$ cat src/rtl/ysyx_201979054_icache_refill_pkg.sv
// Shared types and derived sizes for the I-cache refill engine.
// Defaults describe a 512-bit line filled by 64-bit beats.
package ysyx_201979054_icache_refill_pkg;

  typedef enum logic [1:0] {
    IDLE,
    ADDR,
    DATA,
    DONE
  } state_e;

  localparam logic [1:0] RESP_OKAY = 2'b00;

  localparam int DEF_BLOCK_WIDTH = 512;
  localparam int DEF_BEAT_WIDTH  = 64;
  localparam int DEF_ADDR_WIDTH  = 64;

  localparam int BEATS = DEF_BLOCK_WIDTH / DEF_BEAT_WIDTH;
  localparam int OFF_W = $clog2(DEF_BLOCK_WIDTH / 8);

endpackage

$ cat src/rtl/ysyx_201979054_icache_refill.sv
// I-cache refill engine: one burst read per miss, line assembly,
// single-cycle cache write strobe or access-fault pulse.
module ysyx_201979054_icache_refill
  import ysyx_201979054_icache_refill_pkg::*;
#(
  parameter int BLOCK_WIDTH = DEF_BLOCK_WIDTH,
  parameter int BEAT_WIDTH  = DEF_BEAT_WIDTH,
  parameter int ADDR_WIDTH  = DEF_ADDR_WIDTH
) (
  input  logic                   clk,
  input  logic                   arst,
  input  logic                   i_req,
  input  logic [ADDR_WIDTH-1:0]  i_miss_addr,
  input  logic                   i_invalidate_instr,
  output logic                   o_busy,
  output logic                   o_mem_ar_valid,
  output logic [ADDR_WIDTH-1:0]  o_mem_ar_addr,
  output logic [7:0]             o_mem_ar_len,
  input  logic                   i_mem_ar_ready,
  input  logic                   i_mem_r_valid,
  input  logic [BEAT_WIDTH-1:0]  i_mem_r_data,
  input  logic                   i_mem_r_last,
  input  logic [1:0]             i_mem_r_resp,
  output logic                   o_mem_r_ready,
  output logic                   o_write_en,
  output logic [BLOCK_WIDTH-1:0] o_line,
  output logic                   o_access_fault
);

  localparam int NBEATS = BLOCK_WIDTH / BEAT_WIDTH;
  localparam int OW     = $clog2(BLOCK_WIDTH / 8);
  localparam int KW     = (NBEATS > 1) ? $clog2(NBEATS) : 1;

  localparam logic [ADDR_WIDTH-1:0] LINE_MASK =
    {{(ADDR_WIDTH-OW){1'b1}}, {OW{1'b0}}};

  state_e          state, next;
  logic [KW-1:0]   k;
  logic            err, cancel;
  logic            beat, last_k;

  assign beat   = (state == DATA) && i_mem_r_valid;
  assign last_k = (k == KW'(NBEATS-1));

  always_ff @(posedge clk or posedge arst) begin
    if (arst) state <= IDLE;
    else      state <= next;
  end

  always_comb begin
    next           = state;
    o_busy         = 1'b1;
    o_mem_ar_valid = 1'b0;
    o_mem_r_ready  = 1'b0;
    o_write_en     = 1'b0;
    o_access_fault = 1'b0;
    unique case (state)
      IDLE: begin
        o_busy = 1'b0;
        if (i_req) next = ADDR;
      end
      ADDR: begin
        o_mem_ar_valid = 1'b1;
        if (i_mem_ar_ready) next = DATA;
      end
      DATA: begin
        o_mem_r_ready = 1'b1;
        if (i_mem_r_valid && (last_k || i_mem_r_last)) next = DONE;
      end
      DONE: begin
        // invalidate in this very cycle still kills the write
        o_write_en     = !err && !cancel && !i_invalidate_instr;
        o_access_fault = err;
        next           = IDLE;
      end
      default: next = IDLE;
    endcase
  end

  always_ff @(posedge clk or posedge arst) begin
    if (arst) begin
      o_mem_ar_addr <= '0;
      o_mem_ar_len  <= '0;
      o_line        <= '0;
      k             <= '0;
      err           <= 1'b0;
      cancel        <= 1'b0;
    end else begin
      if (state == IDLE) begin
        if (i_req) begin
          o_mem_ar_addr <= i_miss_addr & LINE_MASK;
          o_mem_ar_len  <= 8'(NBEATS-1);
          k             <= '0;
          err           <= 1'b0;
          cancel        <= 1'b0;
        end
      end else if (i_invalidate_instr) begin
        cancel <= 1'b1;
      end
      if (beat) begin
        for (int i = 0; i < NBEATS; i++) begin
          if (k == KW'(i))
            o_line[i*BEAT_WIDTH +: BEAT_WIDTH] <= i_mem_r_data;
        end
        k <= k + KW'(1);
        // premature or missing r_last is a protocol error
        if (i_mem_r_resp != RESP_OKAY || (last_k != i_mem_r_last))
          err <= 1'b1;
      end
    end
  end

endmodule

$ cat config.mk
export PLATFORM = ihp-sg13g2
export DESIGN_NAME = ysyx_201979054_icache_refill
export DESIGN_NICKNAME = d
export VERILOG_FILES = /design/src/rtl/ysyx_201979054_icache_refill_pkg.sv /design/src/rtl/ysyx_201979054_icache_refill.sv
export SDC_FILE = /design/constraint.sdc
export NUM_CORES = 1
export LEC_CHECK = 0
export BUFFER_PORTS_ARGS = -buffer_cell sg13g2_buf_2
export CAP_MARGIN = 0
export CORE_ASPECT_RATIO = 0.75
export CORE_MARGIN = 20
export CORE_UTILIZATION = 52
export DETAILED_ROUTE_END_ITERATION = 8
export PLACE_DENSITY = 0.82
export SLEW_MARGIN = 20
export SYNTH_ARGS = -nofsm -noshare
export SYNTH_HDL_FRONTEND = slang
export SYNTH_SLANG_ARGS = --single-unit
export TNS_END_PERCENT = 1
$ cat constraint.sdc
create_clock -name clk -period 14.52 [get_ports clk]
set_clock_uncertainty 0.05 [all_clocks]
set_input_delay 2.904 -clock clk [delete_from_list [all_inputs] [get_ports clk]]
set_output_delay 2.904 -clock clk [all_outputs]
set_load 0.01 [all_outputs]
==> summary.md, run 1 <==
| Metric | Value |
|---|---|
| Status | complete, but fails checks |
| Failing checks | max-fanout violations |
| Compound-Gate Fraction of Synth Area | 0.2740% |
| Syn Inst Count | 1,340 |
| RR Startpoint | state[1]$_DFFE_PP0P_ |
| Slew Viols, Final | 0 |
| Hold path depth | 2 |
| Crit-path cells | buf_2, nor4_1, buf_2 |
| Metal4 wire length | 2.566 mm |
| Worst vdd ir | 0.001119 V |
| Grt Metal3 use | 17.52% |
| Final Hold Viols | 0 |
| Max-fanout violation count | 1 |
| FF+latch area | 28,320 µm² |
| DR iter-0 viols | 862 |
| FF+latch count, synth | 578 |
| Fin crit period | 6.284 ns |
| Final critical-path share of the clock period | 43.28% |
| Full die area | 103,300 µm² |
| Clock buffer depth | 3 |
| Chip height | 283.3 µm |
| GPL Wtd Cong | 0.5823 |
| Via count | 14,340 |
| WL Metal3 | 39.86 mm |
| Gr busiest metal | Metal2 |
| Critical Path RT | 11.57 ns |
| Most frequent CP cell | buf_2 |
| Register area share after synthesis | 68.98% |
| Proportion of synthesized area in mux cells | 25.19% |
| Tap cells | 0 |
| Initial antenna violation count | 0 |
| Post-Route WL | 101.2 mm |
| Multi-input gate area | 10,780 µm² |
| Count of different cell masters after synthesis | 26 |
| Main combinational cell family by area after synthesis | multiplexers |
| Unrepaired setup endpoints after global routing | no |
| Crit path capture type | output pin |
| CP Max Fanout | 2 |
| CTS H-tree lvls | 4 |
| DRC Markers | 0 |
| N_diodes | 0 |
| I/O Pins | 726 |
| Worst hold path class | register to register |
| Cells on worst reg2reg path | 9 |
| Cell Area, Synth | 41,050 µm² |
| Metal4 usage | 0.3846% |
| Slew margin rel. | 81.56% |
| Simple-Gate Fraction of Synth Area | 0.7691% |
| Metal2 WL | 58.76 mm |
| Vias in the first global route | 15,420 |
| Hold wc startpoint | cancel$_DFFE_PP0P_ |
| Post-CTS setup repair buffer count | 0 |
| HPWL Detailed | 79.66 mm |
| Fmax | 0.1591 GHz |
| Dpl ws | 8.259 ns |
| TritonCTS buffer count | 90 |
| Total GRT Usage | 12.25% |
| Average size of a mapped cell | 30.63 µm² |
| Initial core utilization | 53.20% |
| Sink Count | 578 |
| Slew @ Worst Pin | 0.4623 ns |
| Post-synthesis xor/xnor area fraction | 0.03536% |
| Share of layout cells above drive strength 1 | 37.19% |
| Global-route wire length before repair | 141.3 mm |
| Core area | 77,160 µm² |
| Pleak | 2100 nW |
| DR vias/cell | 6.560 |
| Resized Gates After CTS | 0 |
| Metal2 Use GR | 32.66% |
| CP peak stage delay | 0.19 ns |
| Setup TNS | 0 ns |
| WP data arrival | 3.33 ns |
| Largest net degree at the start of global routing | 17 |
| Post-route ant nets | 0 |
| Slowest CP cell | nor4_1 |
| CTS tree | built |
| Number of port buffers | 708 |
| DR pass1 iterations | 4 |
| Startpoint types | input port |
| Die W | 364.4 µm |
| Kind of critical path | input port to output pin |
| FILL cells | 3,099 |
| DR WL/cell | 46.29 µm |
| Rows | 63 |
| Clock root cell | buf_16 |
| PwrDens | 100.3 nW/µm² |
| Max-capacitance violation count | 0 |
| Final setup violation count | 0 |
| Fin worst setup slack | 8.236 ns |
| Total gr overflow | 0 |
| Area delta synth->final | 25.06% |
| Clock-pin slew on the worst setup and hold paths | 0.02 ns |
| Quantity of hold-fixing buffers added after cts | 0 |
| Synth Warn # | 1 |
| Skew-Pair Late Insertion Delay | 0.32 ns |
| Crit. Startpoint | i_invalidate_instr |
| Layout Nets | 2,317 |
critical path: cells and delay by family:
family                 cells  cell delay (ns)
AND/OR/NAND/NOR            1             0.19
buffers and inverters      2             0.23
layout by cell type, fill, tap and decap left out:
cell / instances
buf_2: 708
dfrbpq_1: 578
mux2_1: 570
buf_1: 175
buf_16: 98
tielo: 11
nor2_1: 6
nand2_1: 4
nor3_2: 4
nand2b_1: 4
nand3_1: 4
o21ai_1: 4
inv_1: 3
a21oi_1: 3
a21o_1: 3
nand3b_1: 2
nor2b_2: 1
nand2b_2: 1
nand2_2: 1
nor2b_1: 1
and3_1: 1
nor4_1: 1
xnor2_1: 1
nor3_1: 1
a22oi_1: 1
flip-flops by register name, indices dropped and copies added, names as in the netlist:
| register | count |
|---|---|
| o_mem_ar_len | 1 |
| cancel | 1 |
| err | 1 |
| o_line | 512 |
| state | 2 |
| o_mem_ar_addr | 58 |
| k | 3 |
path summary, 6_finish.rpt:
check / to / slack [ns]
max: o_write_en / 8.24
min: cancel$_DFFE_PP0P_ / 0.25
max reg2reg: o_line[81]$_DFFE_PP0P_ / 11.80
min reg2reg: cancel$_DFFE_PP0P_ / 0.25
max in group asynchronous: o_line[80]$_DFFE_PP0P_ / 9.75
min in group asynchronous: o_mem_ar_addr[32]$_DFFE_PP0P_ / 2.91
cell type report:
class / instances / area share [%]
repair buffers: 883 / 14.99
clock buffers: 98 / 8.659
multi-input cells: 613 / 21.01
tie cells: 11 / 0.1555
flip-flops and latches: 578 / 55.16
inverters: 3 / 0.03181
cell families (layout without fill, tap and decap cells):
kind of cell,Yosys count,after routing
compound gates,11,11
xor+xnor,1,1
buf+inv,148,984
flops,578,578
mux,570,570
other cells,1,11
simple gates,31,31
through the flow:
stage / cells / utilization (%) / cell area [µm²] / hold WS (ns) / total power, mW
finish: 2186 / 66.53 / 51330 / 0.2497 / 5.151
detailed placement: 2088 / 60.77 / 46890 / 0.2391 / 3.706
global placement: 2088 / 60.77 / 46890 / 0.2306 / 3.676
global route: 2186 / 66.53 / 51330 / 0.2697 / 5.276
floorplan: 1350 / - / 41120 / 0.2117 / 3.318
CTS: 2186 / 66.53 / 51330 / 0.2456 / 5.156
report_power, final:
group | switching [mW] | internal [mW]
Sequential | 0.161 | 2.71
Clock | 0.473 | 0.979
Combinational | 0.386 | 0.436
synth_stat cells, drive strengths merged:
cell type	n	share of area [%]
a21o	3	0.093
a21oi	3	0.066
a22oi	1	0.026
and3	1	0.031
buf	145	4.7
dfrbpq	578	69
inv	3	0.040
mux2	570	25
nand2	5	0.097
nand2b	5	0.12
nand3	4	0.088
nand3b	2	0.062
nor2	6	0.11
nor2b	2	0.053
nor3	5	0.18
nor4	1	0.027
o21ai	4	0.088
tielo	1	0.018
xnor2	1	0.035
layer usage:
metal | part of all wire [%] | vias up
Metal1 | - | 6813
Metal2 | 58 | 7267
Metal3 | 39 | 260
Metal4 | 2.5 | 0
Metal5 | 0 | -
Note: power is estimated with default switching activity, not from simulation.
==> run 2: changes to the inputs <==
--- a/config.mk
+++ b/config.mk
@@ -9,9 +9,9 @@
 export CAP_MARGIN = 0
 export CORE_ASPECT_RATIO = 0.75
 export CORE_MARGIN = 20
-export CORE_UTILIZATION = 52
+export CORE_UTILIZATION = 47
 export DETAILED_ROUTE_END_ITERATION = 8
-export PLACE_DENSITY = 0.82
+export PLACE_DENSITY = 0.78
 export SLEW_MARGIN = 20
 export SYNTH_ARGS = -nofsm -noshare
 export SYNTH_HDL_FRONTEND = slang
==> constraint.sdc (replaced) <==
create_clock -name clk -period 5.3 [get_ports clk]
set_clock_uncertainty 0.05 [all_clocks]
set_input_delay 1.06 -clock clk [delete_from_list [all_inputs] [get_ports clk]]
set_output_delay 1.06 -clock clk [all_outputs]
set_load 0.01 [all_outputs]
==> run 2 against run 1 <==
The flow still finishes with violations (max-fanout violations). Design area about the same. Worst setup slack worse by 5.7 ns. Via count shrank 1.4%. Sequential share of layout area about the same. Register-to-register slack got worse by 8.9 ns. Critical path depth is 4 higher. Power grew to 2.7 times the previous value. Sequential power rose to 2.7 times the previous value. Die area is 9.3% higher. Largest cell class unchanged.
==> summary.md, run 2 (synthesized netlist as in run 1, its figures left out) <==
| Metric | Value |
|---|---|
| Status | complete, but fails checks (unchanged) |
| Failing checks | max-fanout violations (unchanged) |
| Via count | 14,130 (was 14,340) |
| Setup TNS | 0 ns (unchanged) |
| Die W | 381.3 µm (was 364.4 µm) |
| Sink Count | 578 (unchanged) |
| Fmax | 0.3670 GHz |
| Gr busiest metal | Metal2 (unchanged) |
| Post-Route WL | 101.1 mm (was 101.2 mm) |
| Number of port buffers | 708 (unchanged) |
| Initial antenna violation count | 0 (unchanged) |
| Fin crit period | 2.725 ns |
| RR Startpoint | state[1]$_DFFE_PP0P_ (unchanged) |
| Crit path capture type | register (was output pin) |
| Metal4 usage | 0.3343% (was 0.3846%) |
| CP peak stage delay | 0.42 ns (was 0.19 ns) |
| Slew margin rel. | 76.64% (was 81.56%) |
| Layout Nets | 2,321 (was 2,317) |
| I/O Pins | 726 (unchanged) |
| Clock root cell | buf_16 (unchanged) |
| Vias in the first global route | 15,360 (was 15,420) |
| Slew Viols, Final | 0 (unchanged) |
| Resized Gates After CTS | 0 (unchanged) |
| GPL Wtd Cong | 0.5614 (was 0.5823) |
| PwrDens | 274.5 nW/µm² (was 100.3 nW/µm²) |
| Rows | 66 (was 63) |
| Fin worst setup slack | 2.575 ns (was 8.236 ns) |
| Crit-path cells | buf_2, nand2b_1, nor3_2, buf_1, buf_1, buf_1, mux2_1 (was buf_2, nor4_1, buf_2) |
| Quantity of hold-fixing buffers added after cts | 0 (unchanged) |
| Clock buffer depth | 3 (unchanged) |
| Placed Area | 46,930 µm² (was 46,890 µm²) |
| HPWL Detailed | 80.03 mm (was 79.66 mm) |
| WP data arrival | 2.87 ns (was 3.33 ns) |
| Hold path depth | 2 (unchanged) |
| DRC Markers | 0 (unchanged) |
| Total gr overflow | 0 (unchanged) |
| Hold_ws | 0.2617 ns (was 0.2497 ns) |
| Unrepaired setup endpoints after global routing | no (unchanged) |
| Final critical-path share of the clock period | 51.42% |
| Largest register FFs | 512 (unchanged) |
| Post-CTS setup repair buffer count | 0 (unchanged) |
| Worst hold path class | register to register (unchanged) |
| Tap cells | 0 (unchanged) |
| Family with the most delay on the worst path | buffers and inverters (unchanged) |
| Critical path buffers and inverters | 4 (was 2) |
| Crit. Startpoint | i_mem_r_valid (was i_invalidate_instr) |
| Full die area | 112,800 µm² (was 103,300 µm²) |
| Slowest CP cell | nor3_2 (was nor4_1) |
| Kind of critical path | input port to register (was input port to output pin) |
| Critical Path RT | 5.45 ns (was 11.57 ns) |
| Most common cell after layout, fill and taps aside | buf_2 (unchanged) |
| Max-capacitance violation count | 0 (unchanged) |
| Most flop-heavy register | o_line (unchanged) |
| Area delta synth->final | 25.16% (was 25.06%) |
| Max-fanout violation count | 1 (unchanged) |
| Most frequent cells in the layout | 709 x buf_2, 578 x dfrbpq_1, 570 x mux2_1 (was 708 x buf_2, 578 x dfrbpq_1, 570 x mux2_1) |
| Slew @ Worst Pin | 0.5858 ns (was 0.4623 ns) |
| Clock-pin slew on the worst setup and hold paths | 0.03 ns (was 0.02 ns) |
| Skew-Pair Late Insertion Delay | 0.32 ns (about the same) |
| DR vias/cell | 6.454 (was 6.560) |
| Global-route wire length before repair | 140.9 mm (was 141.3 mm) |
| Post-route ant nets | 0 (unchanged) |
| Dpl ws | 2.163 ns (was 8.259 ns) |
| Worst path depth | 7 (was 3) |
| Share of layout cells above drive strength 1 | 37.26% (was 37.19%) |
| TritonCTS buffer count | 90 (unchanged) |
| Largest regs | o_line (512), o_mem_ar_addr (58), k (3) (unchanged) |
| Metal2 Use GR | 29.15% (was 32.66%) |
| DR pass1 iterations | 4 (unchanged) |
| Largest net degree at the start of global routing | 17 (unchanged) |
| DR WL/cell | 46.17 µm (was 46.29 µm) |
| Grt Metal3 use | 16.38% (was 17.52%) |
| Final setup violation count | 0 (unchanged) |
| Hold wc startpoint | cancel$_DFFE_PP0P_ (unchanged) |
| Total GRT Usage | 11.17% (was 12.25%) |
| CTS tree | built (unchanged) |
| DR iter-0 viols | 832 (was 862) |
| Chip height | 295.9 µm (was 283.3 µm) |
| Startpoint types | input port (unchanged) |
| CP Max Fanout | 8 (was 2) |
| Initial core utilization | 48.28% (was 53.20%) |
| Cells on worst reg2reg path | 7 (was 9) |
| Final instance area | 51,380 µm² (was 51,330 µm²) |
| Final Hold Viols | 0 (unchanged) |
| Core area | 85,020 µm² (was 77,160 µm²) |
| Pleak | 2584 nW (was 2100 nW) |
| Most frequent CP cell | buf_1 (was buf_2) |
| Worst vdd ir | 0.004414 V (was 0.001119 V) |
| N_diodes | 0 (unchanged) |
| CTS H-tree lvls | 4 (unchanged) |
==> run 2: changes by cell type in the layout (fill, tap and decap cells not counted) <==
cell,change
buf_1,+2
buf_2,+1
buf_4,+1
inv_1,-1
inv_4,+1
==> run 2: final timing paths <==
kind,slack (ns),end
worst min-delay path,0.26,cancel$_DFFE_PP0P_
min in group asynchronous,0.94,o_mem_ar_addr[60]$_DFFE_PP0P_
worst max-delay path,2.57,o_line[3]$_DFFE_PP0P_
max in group asynchronous,2.89,o_line[254]$_DFFE_PP0P_
worst min register to register,0.26,cancel$_DFFE_PP0P_
worst max register to register,2.94,o_line[3]$_DFFE_PP0P_
==> run 2: final cells by class <==
cell class	instances	area [µm²]
Clock buffer	98	4445
Fill cell	3751	33640
Inverter	3	21.77
Multi-Input combinational cell	613	10780
Sequential cell	578	28320
Tie cell	11	79.83
Timing Repair Buffer	887	7731
==> run 2: per-stage QoR <==
| stage | total power, mW | utilization, % | std cells |
|---|---|---|---|
| floorplan | 8.916 | - | 1350 |
| detailed placement | 10.16 | 55.20 | 2092 |
| CTS | 14.14 | 60.43 | 2190 |
| global placement | 10.10 | 55.20 | 2092 |
| global route | 14.47 | 60.43 | 2190 |
| finish | 14.11 | 60.43 | 2190 |
==> run 2: power by group <==
group          total (mW)  switching, mW  internal [mW]
clock                3.99           1.30           2.68
combinational        2.25           1.05           1.20
sequential           7.87          0.435           7.44
==> run 2: worst register-to-register path: cells and delay by family, from the launching register on <==
kind                   cells  stage delay, ns
DFF                        1            0.23
and+or+nand+nor            3            0.79
buffers and inverters      3            0.94
muxes                      1            0.23
==> run 2: per-layer routing <==
| layer | vias to the layer above | routed length, µm |
|---|---|---|
| Metal5 | - | 0 |
| Metal4 | 0 | 2264 |
| Metal3 | 232 | 40270 |
| Metal2 | 7098 | 58580 |
| Metal1 | 6804 | - |
==> run 3: changes to the inputs <==
--- a/config.mk
+++ b/config.mk
@@ -9,9 +9,9 @@
 export CAP_MARGIN = 0
 export CORE_ASPECT_RATIO = 0.75
 export CORE_MARGIN = 20
-export CORE_UTILIZATION = 47
+export CORE_UTILIZATION = 52
 export DETAILED_ROUTE_END_ITERATION = 8
-export PLACE_DENSITY = 0.78
+export PLACE_DENSITY = 0.82
 export SLEW_MARGIN = 20
 export SYNTH_ARGS = -nofsm -noshare
 export SYNTH_HDL_FRONTEND = slang
==> constraint.sdc (replaced) <==
create_clock -name clk -period 2.75 [get_ports clk]
set_clock_uncertainty 0.05 [all_clocks]
set_input_delay 0.55 -clock clk [delete_from_list [all_inputs] [get_ports clk]]
set_output_delay 0.55 -clock clk [all_outputs]
set_load 0.01 [all_outputs]
==> run 3 against run 2 <==
The run still ends with max-fanout violations unresolved. Combinational power up 95%. Utilization up 6.5 points. Worst setup slack worse by 1.7 ns. Sequential cell count unchanged. Critical endpoint is now o_line[12]$_DFFE_PP0P_. Sequential power up 93%. Power up 93%. Sequential share of layout area down 0.29 points. Clock power up 92%. Clock-buffer cell count unchanged. Global-route usage up 1.3 points. Die area down 8.5%.
==> summary.md, run 3 (synthesized netlist as in run 1, its figures left out) <==
| Metric | Value |
|---|---|
| Sink Count | 578 (unchanged) |
| Clock buffer depth | 3 (unchanged) |
| Reg-to-reg endpoint | o_line[12]$_DFFE_PP0P_ (was o_line[3]$_DFFE_PP0P_) |
| Unrepaired setup endpoints after global routing | no (unchanged) |
| Placed Area | 47,200 µm² (was 46,930 µm²) |
| Fin worst setup slack | 0.8904 ns (was 2.575 ns) |
| Metal2 Use GR | 33.42% (was 29.15%) |
| Quantity of hold-fixing buffers added after cts | 0 (unchanged) |
| Setup TNS | 0 ns (unchanged) |
| Area delta synth->final | 25.82% (was 25.16%) |
| Full die area | 103,300 µm² (was 112,800 µm²) |
| Total gr overflow | 0 (unchanged) |
| Final Hold Viols | 0 (unchanged) |
| WP data arrival | 2.01 ns (was 2.87 ns) |
| CP peak stage delay | 0.41 ns (was 0.42 ns) |
| Most flop-heavy register | o_line (unchanged) |
| Worst vdd ir | 0.005965 V (was 0.004414 V) |
| Share of layout cells above drive strength 1 | 37.97% (was 37.26%) |
| Slew margin rel. | 79.48% (was 76.64%) |
| PwrDens | 527.3 nW/µm² (was 274.5 nW/µm²) |
| Core area | 77,160 µm² (was 85,020 µm²) |
| Largest regs | o_line (512), o_mem_ar_addr (58), k (3) (unchanged) |
| DR WL/cell | 46.31 µm (was 46.17 µm) |
| Final setup violation count | 0 (unchanged) |
| Chip height | 283.3 µm (was 295.9 µm) |
| Startpoint types | register (was input port) |
| Post-CTS setup repair buffer count | 0 (unchanged) |
| Metal4 usage | 0.1227% (was 0.3343%) |
| DR iter-0 viols | 951 (was 832) |
| Critical Path RT | 2.90 ns (was 5.45 ns) |
| Dpl ws | 0.6242 ns (was 2.163 ns) |
| Reg2Reg Setup Slack | 0.89 ns (was 2.94 ns) |
| Status | complete, but fails checks (unchanged) |
| Vias in the first global route | 15,410 (was 15,360) |
| Worst hold path class | register to register (unchanged) |
| Crit-path cells | nor2b_2, nand2b_2, nor3_2, buf_8, buf_1, mux2_1 (was buf_2, nand2b_1, nor3_2, buf_1, buf_1, buf_1, mux2_1) |
| CP Max Fanout | 8 (unchanged) |
| Resized Gates After CTS | 0 (unchanged) |
| Hold wc startpoint | cancel$_DFFE_PP0P_ (unchanged) |
| Post-Route WL | 102.4 mm (was 101.1 mm) |
| Slowest CP cell | nor3_2 (unchanged) |
| Post-route ant nets | 0 (unchanged) |
| Fmax | 0.5378 GHz |
| Metal4 wire length | 2.776 mm (was 2.264 mm) |
| Clock-pin slew on the worst setup and hold paths | 0.02 ns (was 0.03 ns) |
| Gr busiest metal | Metal2 (unchanged) |
| DRC Markers | 0 (unchanged) |
| Pleak | 2083 nW (was 2584 nW) |
| Max-fanout violation count | 1 (unchanged) |
| GPL Wtd Cong | 0.5902 (was 0.5614) |
| Crit path capture type | register (unchanged) |
| Failing checks | max-fanout violations (unchanged) |
| TritonCTS buffer count | 90 (unchanged) |
| RR Startpoint | state[1]$_DFFE_PP0P_ (unchanged) |
| Slew @ Worst Pin | 0.5144 ns (was 0.5858 ns) |
| Grt Metal3 use | 17.79% (was 16.38%) |
| Largest net degree at the start of global routing | 17 (unchanged) |
| Via count | 14,470 (was 14,130) |
| Total GRT Usage | 12.43% (was 11.17%) |
| Global-route wire length before repair | 143.0 mm (was 140.9 mm) |
| Rows | 63 (was 66) |
| Layout Nets | 2,343 (was 2,321) |
| Hold EP | cancel$_DFFE_PP0P_ (unchanged) |
| Tap cells | 0 (unchanged) |
| DR vias/cell | 6.542 (was 6.454) |
| Clock root cell | buf_16 (unchanged) |
| Cells on worst reg2reg path | 6 (was 7) |
| Initial antenna violation count | 0 (unchanged) |
| Fin crit period | 1.860 ns |
| Initial core utilization | 53.20% (was 48.28%) |
| Slew Viols, Final | 0 (unchanged) |
| Most frequent cells in the layout | 727 x buf_2, 578 x dfrbpq_1, 570 x mux2_1 (was 709 x buf_2, 578 x dfrbpq_1, 570 x mux2_1) |
| Final critical-path share of the clock period | 67.62% |
| Hold path depth | 2 (unchanged) |
| Metal2 WL | 59.29 mm (was 58.58 mm) |
| Kind of critical path | register to register (was input port to register) |
| Largest register FFs | 512 (unchanged) |
| Final instance area | 51,650 µm² (was 51,380 µm²) |
| Skew-Pair Late Insertion Delay | 0.32 ns (about the same) |
| CTS tree | built (unchanged) |
| CTS H-tree lvls | 4 (unchanged) |
| Most common cell after layout, fill and taps aside | buf_2 (unchanged) |
| HPWL Detailed | 80.22 mm (was 80.03 mm) |
| WL Metal3 | 40.32 mm (was 40.27 mm) |
| N_diodes | 0 (unchanged) |
| I/O Pins | 726 (unchanged) |
| Number of port buffers | 708 (unchanged) |
| Die W | 364.4 µm (was 381.3 µm) |
| DR pass1 iterations | 4 (unchanged) |
| Max-capacitance violation count | 0 (unchanged) |
run 3: cell type report:
| class | instances | area (µm²) |
|---|---|---|
| sequential | 578 | 28320 |
| fill | 3103 | 25510 |
| multi-input combinational | 613 | 10780 |
| timing repair buffer | 909 | 7994 |
| clock buffer | 98 | 4445 |
| tie | 11 | 79.83 |
| inverter | 3 | 29.03 |
run 3: stage by stage:
step | util (%) | power, mW | std cells | hold slack [ns]
finish | 66.94 | 27.23 | 2212 | 0.2421
global route | 66.94 | 27.91 | 2212 | 0.2576
CTS | 66.94 | 27.25 | 2212 | 0.2400
detailed placement | 61.18 | 19.59 | 2114 | 0.2334
global placement | 61.18 | 19.42 | 2114 | 0.2310
floorplan | - | 17.13 | 1350 | 0.2117
run 3: worst max-delay path by stage:
stage	start	end	slack, ns	cells past startpoint
floorplan	arst	cancel$_DFFE_PP0P_	0.68	1
global placement	i_mem_r_valid	o_line[144]$_DFFE_PP0P_	0.68	6
detailed placement	i_mem_r_valid	o_line[142]$_DFFE_PP0P_	0.62	6
CTS	state[1]$_DFFE_PP0P_	o_line[146]$_DFFE_PP0P_	0.86	6
global route	state[1]$_DFFE_PP0P_	o_line[141]$_DFFE_PP0P_	0.72	6
finish	state[1]$_DFFE_PP0P_	o_line[12]$_DFFE_PP0P_	0.89	6
run 3: worst max-delay path, delay by kind of cell, from the launching register on:
family / cells / cell delay [ns]
muxes: 1 / 0.22
buffers and inverters: 2 / 0.46
DFF: 1 / 0.23
and+or+nand+nor: 3 / 0.77
run 3: layer usage:
metal	share of wire, %	up-vias
Metal1	-	6845
Metal2	58	7309
Metal3	39	314
Metal4	2.7	2
Metal5	0.049	-
run 3: power by group:
part / internal, mW / total, mW / switching [mW]
clock network: 5.17 / 7.68 / 2.51
registers: 14.3 / 15.2 / 0.848
logic: 2.32 / 4.38 / 2.06
total: 21.8 / 27.2 / 5.41
